[src/rtl/cdb_arbiter.sv]
// Common data bus arbiter: grants one finished reservation station per cycle.
// Round-robin among completed requesters, with a starvation override that
// favours the lowest-index requester whose wait age has reached AGE_MAX.
// Arbitration is combinational and all outputs are registered, so the grant
// appears one cycle after complete is seen.
module cdb_arbiter #(
  parameter int NUM_REQ = 8,
  parameter int BASE_ID = 1,
  parameter int AGE_MAX = 7
) (
  input  logic               clk,
  input  logic               reset_n,
  input  logic [NUM_REQ-1:0] complete,
  input  logic               stall,
  input  logic               flush,
  output logic [31:0]        selection,
  output logic               sel_load,
  output logic [NUM_REQ-1:0] grant_onehot
);

  localparam int          PTR_W  = (NUM_REQ > 1) ? $clog2(NUM_REQ) : 1;
  localparam logic [3:0]  AGE_TH = 4'(AGE_MAX);
  localparam logic [31:0] BASE   = 32'(BASE_ID);

  logic [31:0]        sel_q, sel_d;
  logic               load_q, load_d;
  logic [NUM_REQ-1:0] grant_q, grant_d;
  logic [PTR_W-1:0]   rr_q, rr_d;
  logic [3:0]         age_q [NUM_REQ];
  logic [3:0]         age_d [NUM_REQ];

  logic [NUM_REQ-1:0] elig;
  logic               starv_hit, rr_hit, do_grant;
  logic [PTR_W-1:0]   starv_idx, rr_idx, winner;

  // Pick the winner: starved requesters first (lowest index), else round-robin from rr_q.
  always_comb begin
    int j;
    j         = 0;
    // The requester currently on the bus is drained this cycle, so it sits out.
    elig      = complete & ~(load_q ? grant_q : '0);
    starv_hit = 1'b0;
    starv_idx = '0;
    rr_hit    = 1'b0;
    rr_idx    = '0;
    // Downward scans so that the last hit written is the lowest index / nearest offset.
    for (int i = NUM_REQ - 1; i >= 0; i--) begin
      if (elig[i] && (age_q[i] >= AGE_TH)) begin
        starv_hit = 1'b1;
        starv_idx = PTR_W'(i);
      end
    end
    for (int k = NUM_REQ - 1; k >= 0; k--) begin
      j = int'(rr_q) + k;
      if (j >= NUM_REQ) j = j - NUM_REQ;
      if (elig[PTR_W'(j)]) begin
        rr_hit = 1'b1;
        rr_idx = PTR_W'(j);
      end
    end
    winner   = starv_hit ? starv_idx : rr_idx;
    do_grant = (starv_hit | rr_hit) & ~stall & ~flush;
  end

  // Next-state for outputs, round-robin pointer and age counters.
  always_comb begin
    sel_d   = '0;
    load_d  = 1'b0;
    grant_d = '0;
    rr_d    = rr_q;
    if (do_grant) begin
      sel_d   = BASE + 32'(winner);
      load_d  = 1'b1;
      grant_d = {{(NUM_REQ-1){1'b0}}, 1'b1} << winner;
      rr_d    = (winner == PTR_W'(NUM_REQ - 1)) ? '0 : winner + 1'b1;
    end
    for (int i = 0; i < NUM_REQ; i++) begin
      if (flush || !complete[i] || (do_grant && (winner == PTR_W'(i))))
        age_d[i] = 4'd0;
      else if (age_q[i] != 4'hf)
        age_d[i] = age_q[i] + 4'd1;
      else
        age_d[i] = age_q[i];
    end
  end

  // State registers; reset clears everything immediately.
  always_ff @(posedge clk or negedge reset_n) begin
    if (!reset_n) begin
      sel_q   <= '0;
      load_q  <= 1'b0;
      grant_q <= '0;
      rr_q    <= '0;
      for (int i = 0; i < NUM_REQ; i++) age_q[i] <= 4'd0;
    end else begin
      sel_q   <= sel_d;
      load_q  <= load_d;
      grant_q <= grant_d;
      rr_q    <= rr_d;
      for (int i = 0; i < NUM_REQ; i++) age_q[i] <= age_d[i];
    end
  end

  assign selection    = sel_q;
  assign sel_load     = load_q;
  assign grant_onehot = grant_q;

endmodule

[config.mk]
export PLATFORM = asap7
export DESIGN_NAME = cdb_arbiter
export DESIGN_NICKNAME = d
export VERILOG_FILES = /design/src/rtl/cdb_arbiter.sv
export SDC_FILE = /design/constraint.sdc
export NUM_CORES = 1
export LEC_CHECK = 0
export ABC_CLOCK_PERIOD_IN_PS = 699
export BUFFER_PORTS_ARGS = -buffer_cell BUFx2_ASAP7_75t_R
export CAP_MARGIN = 30
export CORE_MARGIN = 1.5
export CORE_UTILIZATION = 30
export CORNER = WC
export DETAILED_ROUTE_END_ITERATION = 10
export GPL_TIMING_DRIVEN = 0
export PLACE_DENSITY = 0.5
export SLEW_MARGIN = 10
export SYNTH_ARGS = -nofsm -noshare
export SYNTH_HDL_FRONTEND = slang
export SYNTH_SLANG_ARGS = --single-unit
[constraint.sdc]
# times in ps, capacitances in fF
create_clock -name clk -period 699 [get_ports clk]
set_input_delay 69.9 -clock clk [delete_from_list [all_inputs] [get_ports clk]]
set_output_delay 69.9 -clock clk [all_outputs]
set_load 10 [all_outputs]
After elaboration in Yosys (flattened, before gate mapping). Index checks and enable logic that the tools add are counted.

Add/sub/neg operators: 25. Magnitude comparators: 24. Equal/unequal tests: 15. Shifts and indexed selects: 1. Muxes and demuxes: 86. Bitwise operators: 7. Reductions and logical operators: 49.

Operators with widths (count): two-way mux 3 bit (26); two-way mux 4 bit (17); less-than comparator 3 x 5 -> 1 bit (second input constant) (8); two-way mux 1 bit (33); adder 4 x 1 -> 4 bit (second input constant) (8); greater-or-equal comparator 4 x 3 -> 1 bit (second input constant) (8); inequality test 4 bit (second input constant) (8); greater-or-equal comparator 4 bit (second input constant) (7); binary-select mux 1 bit (select 3 bit) (8); subtractor 3 x 1 -> 3 bit (second input constant) (8); adder 3 x 3 -> 4 bit (second input constant) (4); logical AND 1 bit (16); logical OR 1 bit (16); two-way mux 8 bit (2); nonzero test 2 bit (8); == test 3 bit (second input constant) (4); adder 3 x 2 -> 4 bit (second input constant) (2); bitwise AND 8 bit (1); logical NOT 1 bit (8); inverter 8 bit (1); left shift 1 x 3 -> 8 bit (first input constant) (1); == test 3 x 2 -> 1 bit (second input constant) (2); adder 1 x 3 -> 4 bit (first input constant) (1); adder 3 x 1 -> 4 bit (second input constant) (1); 7 further kinds (9).

Bits in registers: 76. Input bits: 12. Logic and storage cells: 219.

Longest topological paths before layout. Gate-level depths: netlist of the first run.

Depth in word-level cells: 20. Mapped depth: 13. Mapped depth without buffers: 9.

Least setup slack after synthesis of the first run. No wires, ideal clock.

Path kind: register to register. Start: reg load_q (netlist: sel_load). End: reg age_q[12] in the netlist's numbering. Setup time: 10.6 ps. Arrival time: 675.5 ps. Data required time: 688.4 ps. Path slack: 12.9 ps. Cell stages (with the launch flop): 12. Clock period less this slack: 686.1 ps. Cell sequence: DFFASRHQNx1 INVx1 AO221x1 AND3x1 OA211x2 OA211x2 AO21x1 AO221x1 BUFx6f OR3x1 OA211x2 BUFx6f.

Word-level cells in the longest chain between the ends: 20. Elaborated cells between the ends (all ways): 76. Classes of those cells: eq/ne: 1; mux: 59; bitwise: 5; reduce/logical: 11.

RTL lines: start, declared (RTL line 26) `logic load_q, load_d;`; start signal, assigned (RTL line 97) `load_q <= load_d;`; two-way mux 8 bit (*) (RTL line 41) `elig = complete & ~(load_q ? grant_q : '0);`; inverter 8 bit (*) (RTL line 41); bitwise AND 8 bit (*) (RTL line 41); binary-select mux 1 bit (select 3 bit) (RTL line 56) `if (elig[PTR_W'(j)]) begin`; two-way mux 1 bit (not written as such) (2 in series) (RTL line 56); two-way mux 1 bit (8 in series) (RTL line 56); bitwise OR 1 bit (RTL line 62) `do_grant = (starv_hit | rr_hit) & ~stall & ~flush;`; bitwise AND 1 bit (2 in series) (RTL line 62); logical AND 1 bit (*) (RTL line 78) `if (flush || !complete[i] || (do_grant && (winner == PTR_W'(i))))`; logical OR 1 bit (*) (RTL line 78); two-way mux 4 bit / nonzero test 2 bit (equally long branches); end, declared (RTL line 29) `logic [3:0] age_q [NUM_REQ];`.

Mark *: on every way between the ends. The rest lies on a longest branch, timed or not. The select of a mux whose other input is x is not followed. A chain may end at the register's enable or synchronous reset.

Final worst setup path of the first run.
Start: reg age_q[22] in the netlist's numbering. End: reg age_q[12] in the netlist's numbering.

Word-level cells in the longest chain between the ends: 11. Elaborated cells between the ends (all ways): 17. Classes of those cells: order compare: 1; eq/ne: 1; mux: 8; bitwise: 3; reduce/logical: 4.

RTL lines: greater-or-equal comparator 4 x 3 -> 1 bit (*) (RTL line 48) `if (elig[i] && (age_q[i] >= AGE_TH)) begin`; logical AND 1 bit (*) (RTL line 48); two-way mux 1 bit (3 in series) (RTL line 48); bitwise OR 1 bit (RTL line 62); bitwise AND 1 bit (2 in series) (RTL line 62); logical AND 1 bit (*) (RTL line 78); logical OR 1 bit (*) (RTL line 78); two-way mux 4 bit / nonzero test 2 bit (equally long branches).

Mark *: on every way between the ends. The rest lies on a longest branch, timed or not.

==> metrics.md, run 1 <==
| Metric | Value |
|---|---|
| Clock transition at path regs | `41 ps` |
| M2 usage | `13.9%` |
| Number of global-route vias before repair | `4049` |
| HP Class | `in -> async` |
| Synthesis-stage register bit count | `47` |
| Remaining global-route overflow | `0` |
| DR WL/cell | `about 2 µm` |
| Top Ports | `53` |
| Gpl congestion | `0.585` |
| CP endpoint kind | `flip-flop` |
| Largest fanout on the critical path | `7` |
| Share of post-route cells with drive strength above 1 | `39.0%` |
| Most used DFF post-synth | `DFFASRHQNx1` |
| RSZ-0062 raised after global routing | `yes` |
| Post-Synthesis Cells | `422` |
| Clock Latency Late Sink | `roughly 84 ps` |
| CP arrival | `771 ps` |
| Die area | `277 µm²` |
| XOR/XNOR Fraction of Synth Area | `under 10%` |
| CP max-delay cell | `DFFASRHQNx1` |
| Reg-to-reg endpoint | `age_q[12]$_DFFE_PN0P_` |
| Status | `finished, final reports clean` |
| Synth area leaders | `DFFASRHQNx1, AOI211x1, BUFx2` |
| CTS buffer count | `5` |
| R2r setup slk | `10 ps` |
| Post-synthesis sequential area ratio | `31.9%` |
| Synth cell types | `37` |
| Max Cap Viol | `0` |
| 1st-iter DRT viols | `approximately 110` |
| Vias/cell | `a little under 7` |
| Post-synth ARST share | `between 90% and 100%` |
| Die width | `16.6 µm` |
| Area delta synth->final | `23.5%` |
| Worst reg2reg startpoint | `age_q[22]$_DFFE_PN0P_` |
| Max Transition Viols Final | `0` |
| Adder-cell share of the synthesized area | `0%` |
| Busiest grt layer | `M2` |
| Core area | `184 µm²` |
| Cells after DPL | `620` |
| Fin. Hold Viols | `0` |
| Critical Path RT | `781 ps` |
| Fin cells | `667` |
| Fraction of the mapped netlist area in simple logic gates | `approximately 20%` |
| Fin crit share | `between 90% and 100%` |
| Starting Density | `30.4%` |
| Placed Area | `64.0 µm²` |
| Crit path max-delay family | `compound AO/OA/AOI/OAI gates` |
| DR pass1 iterations | `3` |
| Final worst path period need | `689 ps` |
| Ys Warns | `1` |
| Reg2Reg Depth | `11` |
| F_max | `1450 MHz` |
| M4 Use GR | `1.66%` |
| Worst Max-Slew Pin Slew | `roughly 120 ps` |
| Crit-path max cell delay | `107 ps` |
| Design area | `69.0 µm²` |
| TritonCTS clock tree | `done` |
| Syn avg cell area | `0.132 µm²` |
| Largest family of logic cells by synthesized area | `compound AO/OA/AOI/OAI gates` |
| Port Buffers | `24` |
| Largest net degree at the start of global routing | `27` |
| Die Ht | `about 17 µm` |
| Max-slew headroom | `62.9%` |
| Gr usage total | `5.84%` |
| Worst clock skew | `6.40 ps` |
| Pwr Density | `7240 nW/µm²` |
| Routed WL | `1.36 mm` |
| Critical Path Start Type | `flip-flop` |
| M3 usage | `11.6%` |
| Utilization after layout | `roughly 38%` |
| Clk sink count | `between 40 and 50` |
| Clock Path Buffers | `2` |
| Leakage | `704 nW` |
| First-pass GRT wire length | `2.12 mm` |
| Critical path cell sequence | `OR3x1 > AO221x1 > AND3x1 > OA211x2 > OA211x2 > AO21x1 > AO221x1 > BUFx6f > OR3x1 > OA211x2 > BUFx6f` |
| Antenna cell count | `0` |
| Clock root cell | `BUFx4` |
| Routed vias | `4488` |
| Final setup fails | `0` |
| Synth area leader | `DFFASRHQNx1` |
| Final Power | `0.000499 W` |
| Row cnt | `50` |
| Number of remaining DRC errors | `0` |
| Most Frequent Cell on Critical Path | `OA211x2` |
| Worst path bufs/invs | `2` |
| CTS H-tree lvls | `2` |
| Compound-cell area share of the yosys netlist | `35.8%` |
| Final Net Count | `579` |
| Hpwl dp | `1.05 mm` |
| Synth Cell Area | `55.9 µm²` |
| Peak supply drop | `between 2000 and 2500 µV` |
| Yosys top cell area share | `between 30% and 40%` |
| Crit Path Category | `reg -> reg` |
| DRT antenna net count | `0` |
## per-stage QoR
step,hold slack [ps],worst slack (ps),setup TNS [ps]
6_report,14.0,10.1,0
3_3_place_gp,99.2,-64.6,-1290
3_5_place_dp,92.2,-60.2,-1095
2_1_floorplan,41.7,12.9,0
5_1_grt,15.8,-9.20,-26.1
4_1_cts,15.7,0.159,0
## cells by family (layout without fill, tap and decap cells)
logic type	count (synthesis)	in the layout
and+or+nand+nor	122	122
xor gates and xnor gates	7	7
buffers and inverters	92	164
other	2	75
DFF	47	47
AOI/OAI and AO/OA	152	152
## sequential cells by signal, summed over array words and instances (netlist names)
name and flops:
sel_load 1, age_q 32, rr_q 3, grant_onehot 7, selection 4
## worst max path at each step
| stage | from | end | slack, ps | cells after the start |
|---|---|---|---|---|
| final | age_q[22]$_DFFE_PN0P_ | age_q[12]$_DFFE_PN0P_ | 10 | 11 |
| after global routing | rr_q[0]$_DFFE_PN0P_ | age_q[12]$_DFFE_PN0P_ | -9 | 13 |
| after CTS | rr_q[0]$_DFFE_PN0P_ | age_q[12]$_DFFE_PN0P_ | 0.2 | 13 |
| after detailed placement | rr_q[0]$_DFFE_PN0P_ | age_q[17]$_DFFE_PN0P_ | -60 | 11 |
| after global placement | rr_q[0]$_DFFE_PN0P_ | age_q[18]$_DFFE_PN0P_ | -65 | 11 |
| after floorplan | sel_load$_DFF_PN0_ | age_q[12]$_DFFE_PN0P_ | 13 | 11 |
## layout by cell type, fill, tap and decap left out, drive strengths merged, types with 3 or more instances in the layout
cell	instances
TIELO	28
OA31	5
OR2	7
AO22	8
AO31	3
DFFASRHQN	47
AO21	25
XNOR2	6
AND5	4
OR3	22
NAND2	24
TIEHI	47
OAI21	13
AND3	13
OA211	21
OR4	3
AO221	9
AOI21	14
AOI211	17
AOI221	5
AND4	10
AND2	22
INV	46
NOR2	16
AO211	4
OA21	22
BUF	118
## cell usage after synthesis (2+ instances only)
library cell   n
AND2x2        22
BUFx3          2
BUFx6f         3
NOR2x1        16
OAI21x1       13
AOI22x1        2
AOI21x1       14
XNOR2x2        6
AO21x1        25
AND4x1        10
AND3x1        13
INVx1         45
AO211x2        4
OR4x1          3
AO22x1         8
OA211x2       21
OAI22x1        2
AO31x2         3
OA21x2        22
AOI211x1      17
DFFASRHQNx1   47
OA31x2         5
AO221x1        9
BUFx4f         3
OR3x1         22
BUFx2         38
AND5x1         4
AOI221x1       5
OR2x2          7
NAND2x1       24
## what timing repair did
| action | in CTS | in global routing |
|---|---|---|
| pin swaps | 9 | 16 |
| gates resized for setup | 10 | 10 |
| endpoints found under the setup margin | 37 | 16 |
| cloned | 2 | 0 |
| endpoints found under the hold margin | 21 | 0 |
| hold buffers | 1 | 0 |
| setup buffers | 27 | 10 |
## power breakdown
part / switching (W) / internal, W / leakage (nW)
Combinational: 0.000212 / 0.000186 / 597
Clock: 0.0000196 / 0.0000186 / 15.8
Sequential: 0.00000787 / 0.0000549 / 90.4
Total: 0.000239 / 0.000260 / 704
## cell type report
cell class / instances / area [µm²]
Tie cell: 75 / 3.28
Sequential cell: 47 / 17.8
Inverter: 46 / 2.08
Multi-Input combinational cell: 281 / 32.5
Fill cell: 925 / 115
Tap cell: 100 / 2.92
Buffer: 46 / 4.05
Timing Repair Buffer: 65 / 5.50
Clock buffer: 7 / 0.889
## layer usage
metal  part of all wire [%]  vias up  wire [µm]
M7                        0        -          0
M1                        -     1705          -
M2                       40     2496        550
M6                        0        0          0
M3                       49      246        671
M5                      2.6        0         35
M4                      7.8       41        107
(Power assumes the default switching activity.)
==> run 2: changes to the inputs <==
--- a/config.mk
+++ b/config.mk
@@ -5,7 +5,6 @@
 export SDC_FILE = /design/constraint.sdc
 export NUM_CORES = 1
 export LEC_CHECK = 0
-export ABC_CLOCK_PERIOD_IN_PS = 699
 export BUFFER_PORTS_ARGS = -buffer_cell BUFx2_ASAP7_75t_R
 export CAP_MARGIN = 30
 export CORE_MARGIN = 1.5
@@ -13,7 +12,7 @@
 export CORNER = WC
 export DETAILED_ROUTE_END_ITERATION = 10
 export GPL_TIMING_DRIVEN = 0
-export PLACE_DENSITY = 0.5
+export PLACE_DENSITY = 0.48
 export SLEW_MARGIN = 10
 export SYNTH_ARGS = -nofsm -noshare
 export SYNTH_HDL_FRONTEND = slang
==> constraint.sdc (replaced) <==
# times in ps, capacitances in fF
create_clock -name clk -period 725 [get_ports clk]
set_input_delay 72.5 -clock clk [delete_from_list [all_inputs] [get_ports clk]]
set_output_delay 72.5 -clock clk [all_outputs]
set_load 10 [all_outputs]
==> run 2 against run 1 <==
Effect of this change:
- power decreased by 12%
- sequential share of layout area increased by 0.91 points
- die area unchanged
==> metrics.md, run 2 (synthesis gave the netlist of run 1 again) <==
| Metric | Value |
|---|---|
| Design area | `66.7 µm² (was 69.0 µm²)` |
| Routed vias | `4318 (was 4488)` |
| Status | `finished, final reports clean (unchanged)` |
| Final setup fails | `0 (unchanged)` |
| Final Net Count | `555 (was 579)` |
| Die area | `277 µm² (unchanged)` |
| Fin. Hold Viols | `0 (unchanged)` |
| TritonCTS clock tree | `done (unchanged)` |
| Max Cap Viol | `0 (unchanged)` |
| Placed Area | `64.4 µm² (was 64.0 µm²)` |
| 1st-iter DRT viols | `138 (was 109)` |
| Top Ports | `53 (unchanged)` |
| CP endpoint kind | `flip-flop (unchanged)` |
| Worst path bufs/invs | `3 (was 2)` |
| Routed WL | `1.31 mm (was 1.36 mm)` |
| Filler Cell Count | `948 (was 925)` |
| Max Transition Viols Final | `0 (unchanged)` |
| Number of global-route vias before repair | `3902 (was 4049)` |
| Area delta synth->final | `19.3% (was 23.5%)` |
| Area of the multi-input gates | `32.2 µm² (was 32.5 µm²)` |
| CTS buffer count | `5 (unchanged)` |
| Clock Latency Late Sink | `85 ps (was 84 ps)` |
| Most flops, register | `age_q (unchanged)` |
| Crit-path max cell delay | `98 ps (was 107 ps)` |
| Pwr Density | `6570 nW/µm² (was 7240 nW/µm²)` |
| CTS H-tree lvls | `2 (unchanged)` |
| Clk sink count | `47 (unchanged)` |
| First-pass GRT wire length | `2.05 mm (was 2.12 mm)` |
| Worst Max-Slew Pin Slew | `118 ps (was 119 ps)` |
| Final setup margin | `17.8 ps (was 10.1 ps)` |
| Most common cell after layout, fill and taps aside | `BUFx2 (unchanged)` |
| Number of remaining DRC errors | `0 (unchanged)` |
| CP arrival | `791 ps (was 771 ps)` |
| Max reg flops | `32 (unchanged)` |
| F_max | `1410 MHz (was 1450 MHz)` |
| Crit Path Category | `reg -> reg (unchanged)` |
| Gr usage total | `5.69% (was 5.84%)` |
| Place WS | `-38.8 ps (was -60.2 ps)` |
| Clock Path Buffers | `2 (unchanged)` |
| Leakage | `665 nW (was 704 nW)` |
| R2r setup slk | `18 ps (was 10 ps)` |
| Die Ht | `16.6 µm (unchanged)` |
| DR pass1 iterations | `2 (was 3)` |
| Critical path cell sequence | `BUFx6f > BUFx4f > NAND2x1 > XNOR2x2 > OA33x2 > OA211x2 > AO221x1 > AO21x1 > AO21x1 > OR3x1 > OA211x2 > BUFx6f (was OR3x1 > AO221x1 > AND3x1 > OA211x2 > OA211x2 > AO21x1 > AO221x1 > BUFx6f > OR3x1 > OA211x2 > BUFx6f)` |
| Peak supply drop | `2070 µV (was 2020 µV)` |
| Antenna cell count | `0 (unchanged)` |
| Port Buffers | `24 (unchanged)` |
| Die width | `16.6 µm (unchanged)` |
| Clock transition at path regs | `41 ps (about the same)` |
| Final worst path period need | `707 ps (was 689 ps)` |
| Largest net degree at the start of global routing | `25 (was 27)` |
| Largest fanout on the critical path | `10 (was 7)` |
| Setup TNS | `0 ps (unchanged)` |
| Highest-count cells in the layout ignoring fill and taps | `BUFx2, DFFASRHQNx1, TIEHIx1 (unchanged)` |
| Starting Density | `30.4% (unchanged)` |
| Max-slew headroom | `63.2% (was 62.9%)` |
| DRT antenna net count | `0 (unchanged)` |
| Share of post-route cells with drive strength above 1 | `35.3% (was 39.0%)` |
| Worst clock skew | `6.30 ps (was 6.40 ps)` |
| Remaining global-route overflow | `0 (unchanged)` |
| Register area | `17.8 µm² (unchanged)` |
| Crit path max-delay family | `compound AO/OA/AOI/OAI gates (unchanged)` |
| Clock root cell | `BUFx4 (unchanged)` |
| HP Class | `in -> reg (was in -> async)` |
| DR WL/cell | `2.04 µm (about the same)` |
| Row cnt | `50 (unchanged)` |
| Core area | `184 µm² (unchanged)` |
| CP max-delay cell | `DFFASRHQNx1 (unchanged)` |
| Hpwl dp | `1.05 mm (about the same)` |
| Critical Path RT | `809 ps (was 781 ps)` |
| Gpl congestion | `0.577 (was 0.585)` |
| Fin crit share | `97.5% (was 98.6%)` |
| RSZ-0062 raised after global routing | `no (was yes)` |
| Vias/cell | `6.70 (was 6.73)` |
| Critical Path Start Type | `flip-flop (unchanged)` |
run 2: power by group:
| group | internal, W | total, W | switching (W) |
|---|---|---|---|
| Sequential | 0.0000529 | 0.0000622 | 0.00000924 |
| Combinational | 0.000148 | 0.000338 | 0.000190 |
| Clock | 0.0000176 | 0.0000370 | 0.0000194 |
| Total | 0.000218 | 0.000438 | 0.000219 |
run 2: path summary, 6_finish.rpt:
kind                                       startpoint                     to  cells past startpoint
worst max-delay path              rr_q[0]$_DFFE_PN0P_  age_q[12]$_DFFE_PN0P_                     12
worst min-delay path                      complete[5]  age_q[11]$_DFFE_PN0P_                      2
worst max register to register    rr_q[0]$_DFFE_PN0P_  age_q[12]$_DFFE_PN0P_                     12
worst min register to register  age_q[20]$_DFFE_PN0P_  age_q[21]$_DFFE_PN0P_                      1
max in group asynchronous                     reset_n   age_q[7]$_DFFE_PN0P_                      4
min in group asynchronous                     reset_n   age_q[3]$_DFFE_PN0P_                      3
run 2: layout make-up:
| cell class | instances | share of cell area [%] |
|---|---|---|
| timing repair buffer | 41 | 5.51 |
| sequential | 47 | 26.7 |
| inverter | 46 | 3.11 |
| tie | 75 | 4.92 |
| clock buffer | 7 | 1.29 |
| multi-input combinational | 281 | 48.3 |
| tap | 100 | 4.37 |
| buffer | 46 | 5.64 |
| clock inverter | 1 | 0.131 |
run 2: routing by layer:
| metal | GRT usage (%) | vias up | wire length (µm) |
|---|---|---|---|
| M7 | 0 | - | 0 |
| M4 | 1.79 | 37 | 78 |
| M3 | 11.8 | 167 | 659 |
| M1 | - | 1658 | - |
| M2 | 13.0 | 2456 | 542 |
| M5 | 0.996 | 0 | 31 |
| M6 | 0 | 0 | 0 |
run 2: stage by stage:
step / hold WS, ps / instances / utilization (%) / total power, W
2_1_floorplan: 44.3 / 495 / - / 0.000335
5_1_grt: 14.7 / 644 / 36.3 / 0.000457
3_5_place_dp: 95.3 / 621 / 35.0 / 0.000382
3_3_place_gp: 99.3 / 619 / 34.7 / 0.000380
4_1_cts: 15.8 / 636 / 35.9 / 0.000437
6_report: 19.3 / 644 / 36.3 / 0.000438
run 2: timing repair:
action / 4_1_cts / 5_1_grt
pin swaps: 2 / 2
setup endpoints to repair: 28 / 3
hold buffers: 1 / 0
resized for setup: 1 / 3
cloned: 0 / 0
hold endpoints to repair: 21 / 0
setup buffers: 6 / 8
==> run 3: changes to the inputs <==
--- a/config.mk
+++ b/config.mk
@@ -7,6 +7,7 @@
 export LEC_CHECK = 0
 export BUFFER_PORTS_ARGS = -buffer_cell BUFx2_ASAP7_75t_R
 export CAP_MARGIN = 30
+export CORE_ASPECT_RATIO = 0.6
 export CORE_MARGIN = 1.5
 export CORE_UTILIZATION = 30
 export CORNER = WC
==> run 3 against run 2 <==
Effect of this change:
- maximum frequency decreased by 1.1%
- count of clock-buffer cells in the layout decreased by 1
- die area increased by 0.96%
- highest routed layer unchanged
- cell area decreased by 0.66%
- clock skew increased by 2.7 ps
==> metrics.md, run 3 (synthesis gave the netlist of run 1 again) <==
| Metric | Value |
|---|---|
| DRT antenna net count | `0 (unchanged)` |
| Fin cells | `626 (was 644)` |
| Crit Path Category | `reg -> reg (unchanged)` |
| CP endpoint kind | `flip-flop (unchanged)` |
| CTS buffer count | `5 (unchanged)` |
| Row cnt | `38 (was 50)` |
| Remaining global-route overflow | `0 (unchanged)` |
| Critical Path RT | `811 ps (was 809 ps)` |
| First-pass GRT wire length | `2.07 mm (was 2.05 mm)` |
| Worst clock skew | `9.03 ps (was 6.30 ps)` |
| Final setup fails | `0 (unchanged)` |
| Final worst path period need | `715 ps (was 707 ps)` |
| Peak supply drop | `1710 µV (was 2070 µV)` |
| Max reg flops | `32 (unchanged)` |
| Port Buffers | `24 (unchanged)` |
| 1st-iter DRT viols | `79 (was 138)` |
| Largest fanout on the critical path | `7 (was 10)` |
| Leakage | `666 nW (was 665 nW)` |
| Final Net Count | `561 (was 555)` |
| Clock Latency Late Sink | `88 ps (was 85 ps)` |
| Place WS | `-43.0 ps (was -38.8 ps)` |
| Number of global-route vias before repair | `3808 (was 3902)` |
| M4 Routed Length | `118 µm (was 78 µm)` |
| Starting Density | `31.0% (was 30.4%)` |
| Highest-count cells in the layout ignoring fill and taps | `BUFx2, DFFASRHQNx1, TIEHIx1 (unchanged)` |
| CP max-delay cell | `DFFASRHQNx1 (unchanged)` |
| Fin. Hold Viols | `0 (unchanged)` |
| Critical Path Start Type | `flip-flop (unchanged)` |
| Most flops, register | `age_q (unchanged)` |
| TritonCTS clock tree | `done (unchanged)` |
| F_max | `1400 MHz (was 1410 MHz)` |
| DR pass1 iterations | `4 (was 2)` |
| Cells after DPL | `596 (was 621)` |
| Core area | `180 µm² (was 184 µm²)` |
| Worst Max-Slew Pin Slew | `149 ps (was 118 ps)` |
| Clk sink count | `47 (unchanged)` |
| Critical path cell sequence | `BUFx6f > OA211x2 > AOI21x1 > BUFx3 > NAND2x1 > OA211x2 > OA21x2 > AO21x1 > AO221x1 > BUFx6f > OR3x1 > OA211x2 > BUFx6f (was BUFx6f > BUFx4f > NAND2x1 > XNOR2x2 > OA33x2 > OA211x2 > AO221x1 > AO21x1 > AO21x1 > OR3x1 > OA211x2 > BUFx6f)` |
| Clock transition at path regs | `46 ps (was 41 ps)` |
| Fin Hold WS | `11.0 ps (was 19.3 ps)` |
| Status | `finished, final reports clean (unchanged)` |
| Die Ht | `13.6 µm (was 16.6 µm)` |
| Max Transition Viols Final | `0 (unchanged)` |
| Final setup margin | `9.79 ps (was 17.8 ps)` |
| Length of routed M3 wiring | `559 µm (was 659 µm)` |
| M2 WL | `669 µm (was 542 µm)` |
| Gr usage total | `5.77% (was 5.69%)` |
| Most common cell after layout, fill and taps aside | `BUFx2 (unchanged)` |
| Routed WL | `1.37 mm (was 1.31 mm)` |
| Area delta synth->final | `18.6% (was 19.3%)` |
| Pwr Density | `6710 nW/µm² (was 6570 nW/µm²)` |
| Crit-path max cell delay | `131 ps (was 98 ps)` |
| Die area | `280 µm² (was 277 µm²)` |
| Hpwl dp | `1.08 mm (was 1.05 mm)` |
| DR WL/cell | `2.19 µm (was 2.04 µm)` |
| Clock root cell | `BUFx4 (unchanged)` |
| HP Class | `in -> async (was in -> reg)` |
| Die width | `20.6 µm (was 16.6 µm)` |
| Number of remaining DRC errors | `0 (unchanged)` |
| Top Ports | `53 (unchanged)` |
| Fin crit share | `98.7% (was 97.5%)` |
| CTS H-tree lvls | `2 (unchanged)` |
| Clock Path Buffers | `2 (unchanged)` |
| Largest net degree at the start of global routing | `26 (was 25)` |
| Max Cap Viol | `0 (unchanged)` |
| Final Power | `0.000444 W (was 0.000438 W)` |
| Vias/cell | `7.05 (was 6.70)` |
| Share of post-route cells with drive strength above 1 | `36.4% (was 35.3%)` |
| CP arrival | `801 ps (was 791 ps)` |
| Routed vias | `4411 (was 4318)` |
| Antenna cell count | `0 (unchanged)` |
| Gpl congestion | `0.583 (was 0.577)` |
| Max-slew headroom | `53.3% (was 63.2%)` |
## run 3: final cells by class
| class | instances | area (µm²) |
|---|---|---|
| Tie cell | 75 | 3.28 |
| Inverter | 46 | 2.10 |
| Fill cell | 938 | 114 |
| Multi-Input combinational cell | 281 | 32.3 |
| Clock inverter | 2 | 0.146 |
| Tap cell | 76 | 2.22 |
| Buffer | 46 | 3.92 |
| Sequential cell | 47 | 17.8 |
| Clock buffer | 6 | 0.583 |
| Timing Repair Buffer | 47 | 3.89 |
## run 3: metal layers
metal  part of all wire, %  track usage, %  up-vias
M6                       0               0        0
M7                       0               0        -
M4                     8.6            2.07       38
M3                      41            9.59      263
M1                       -               -     1670
M2                      49            15.8     2440
M5                     1.8           0.716        0
## run 3: where the power goes
group | total (W) | internal [W] | switching (W)
logic | 0.000351 | 0.000153 | 0.000197
registers | 0.0000610 | 0.0000529 | 0.00000808
clock network | 0.0000322 | 0.0000118 | 0.0000204
total | 0.000444 | 0.000218 | 0.000226
## run 3: timing repair
action | in CTS | in global routing
setup buffers | 6 | 14
endpoints found under the hold margin | 22 | 0
endpoints found under the setup margin | 25 | 24
gates cloned | 0 | 1
pin swaps | 1 | 11
resized for setup | 0 | 12
hold buffers | 1 | 0
## run 3: critical path, delay by kind of cell, from the launching register on
kind | cells | cell delay (ps)
DFF | 1 | 131
AOI/OAI and AO/OA | 7 | 356
and+or+nand+nor | 2 | 72
buffers and inverters | 4 | 153
## run 3: final timing paths
path	from	endpoint	slack, ps	cells after the start
worst max-delay path	sel_load$_DFF_PN0_	age_q[12]$_DFFE_PN0P_	10	13
worst min-delay path	reset_n	age_q[18]$_DFFE_PN0P_	11	2
min in group clk	complete[6]	age_q[7]$_DFFE_PN0P_	19	2
max in group asynchronous	reset_n	age_q[6]$_DFFE_PN0P_	603	3
worst min register to register	age_q[20]$_DFFE_PN0P_	age_q[21]$_DFFE_PN0P_	101	1
worst max register to register	sel_load$_DFF_PN0_	age_q[12]$_DFFE_PN0P_	10	13
## run 3: metrics by stage
stage          utilization [%]  instance area [µm²]  TNS, ps
2_1_floorplan                -                 59.0        0
3_3_place_gp              35.0                 63.0     -508
3_5_place_dp              35.2                 63.4     -448
4_1_cts                   35.9                 64.7        0
5_1_grt                   36.8                 66.2    -1.84
6_report                  36.8                 66.2        0
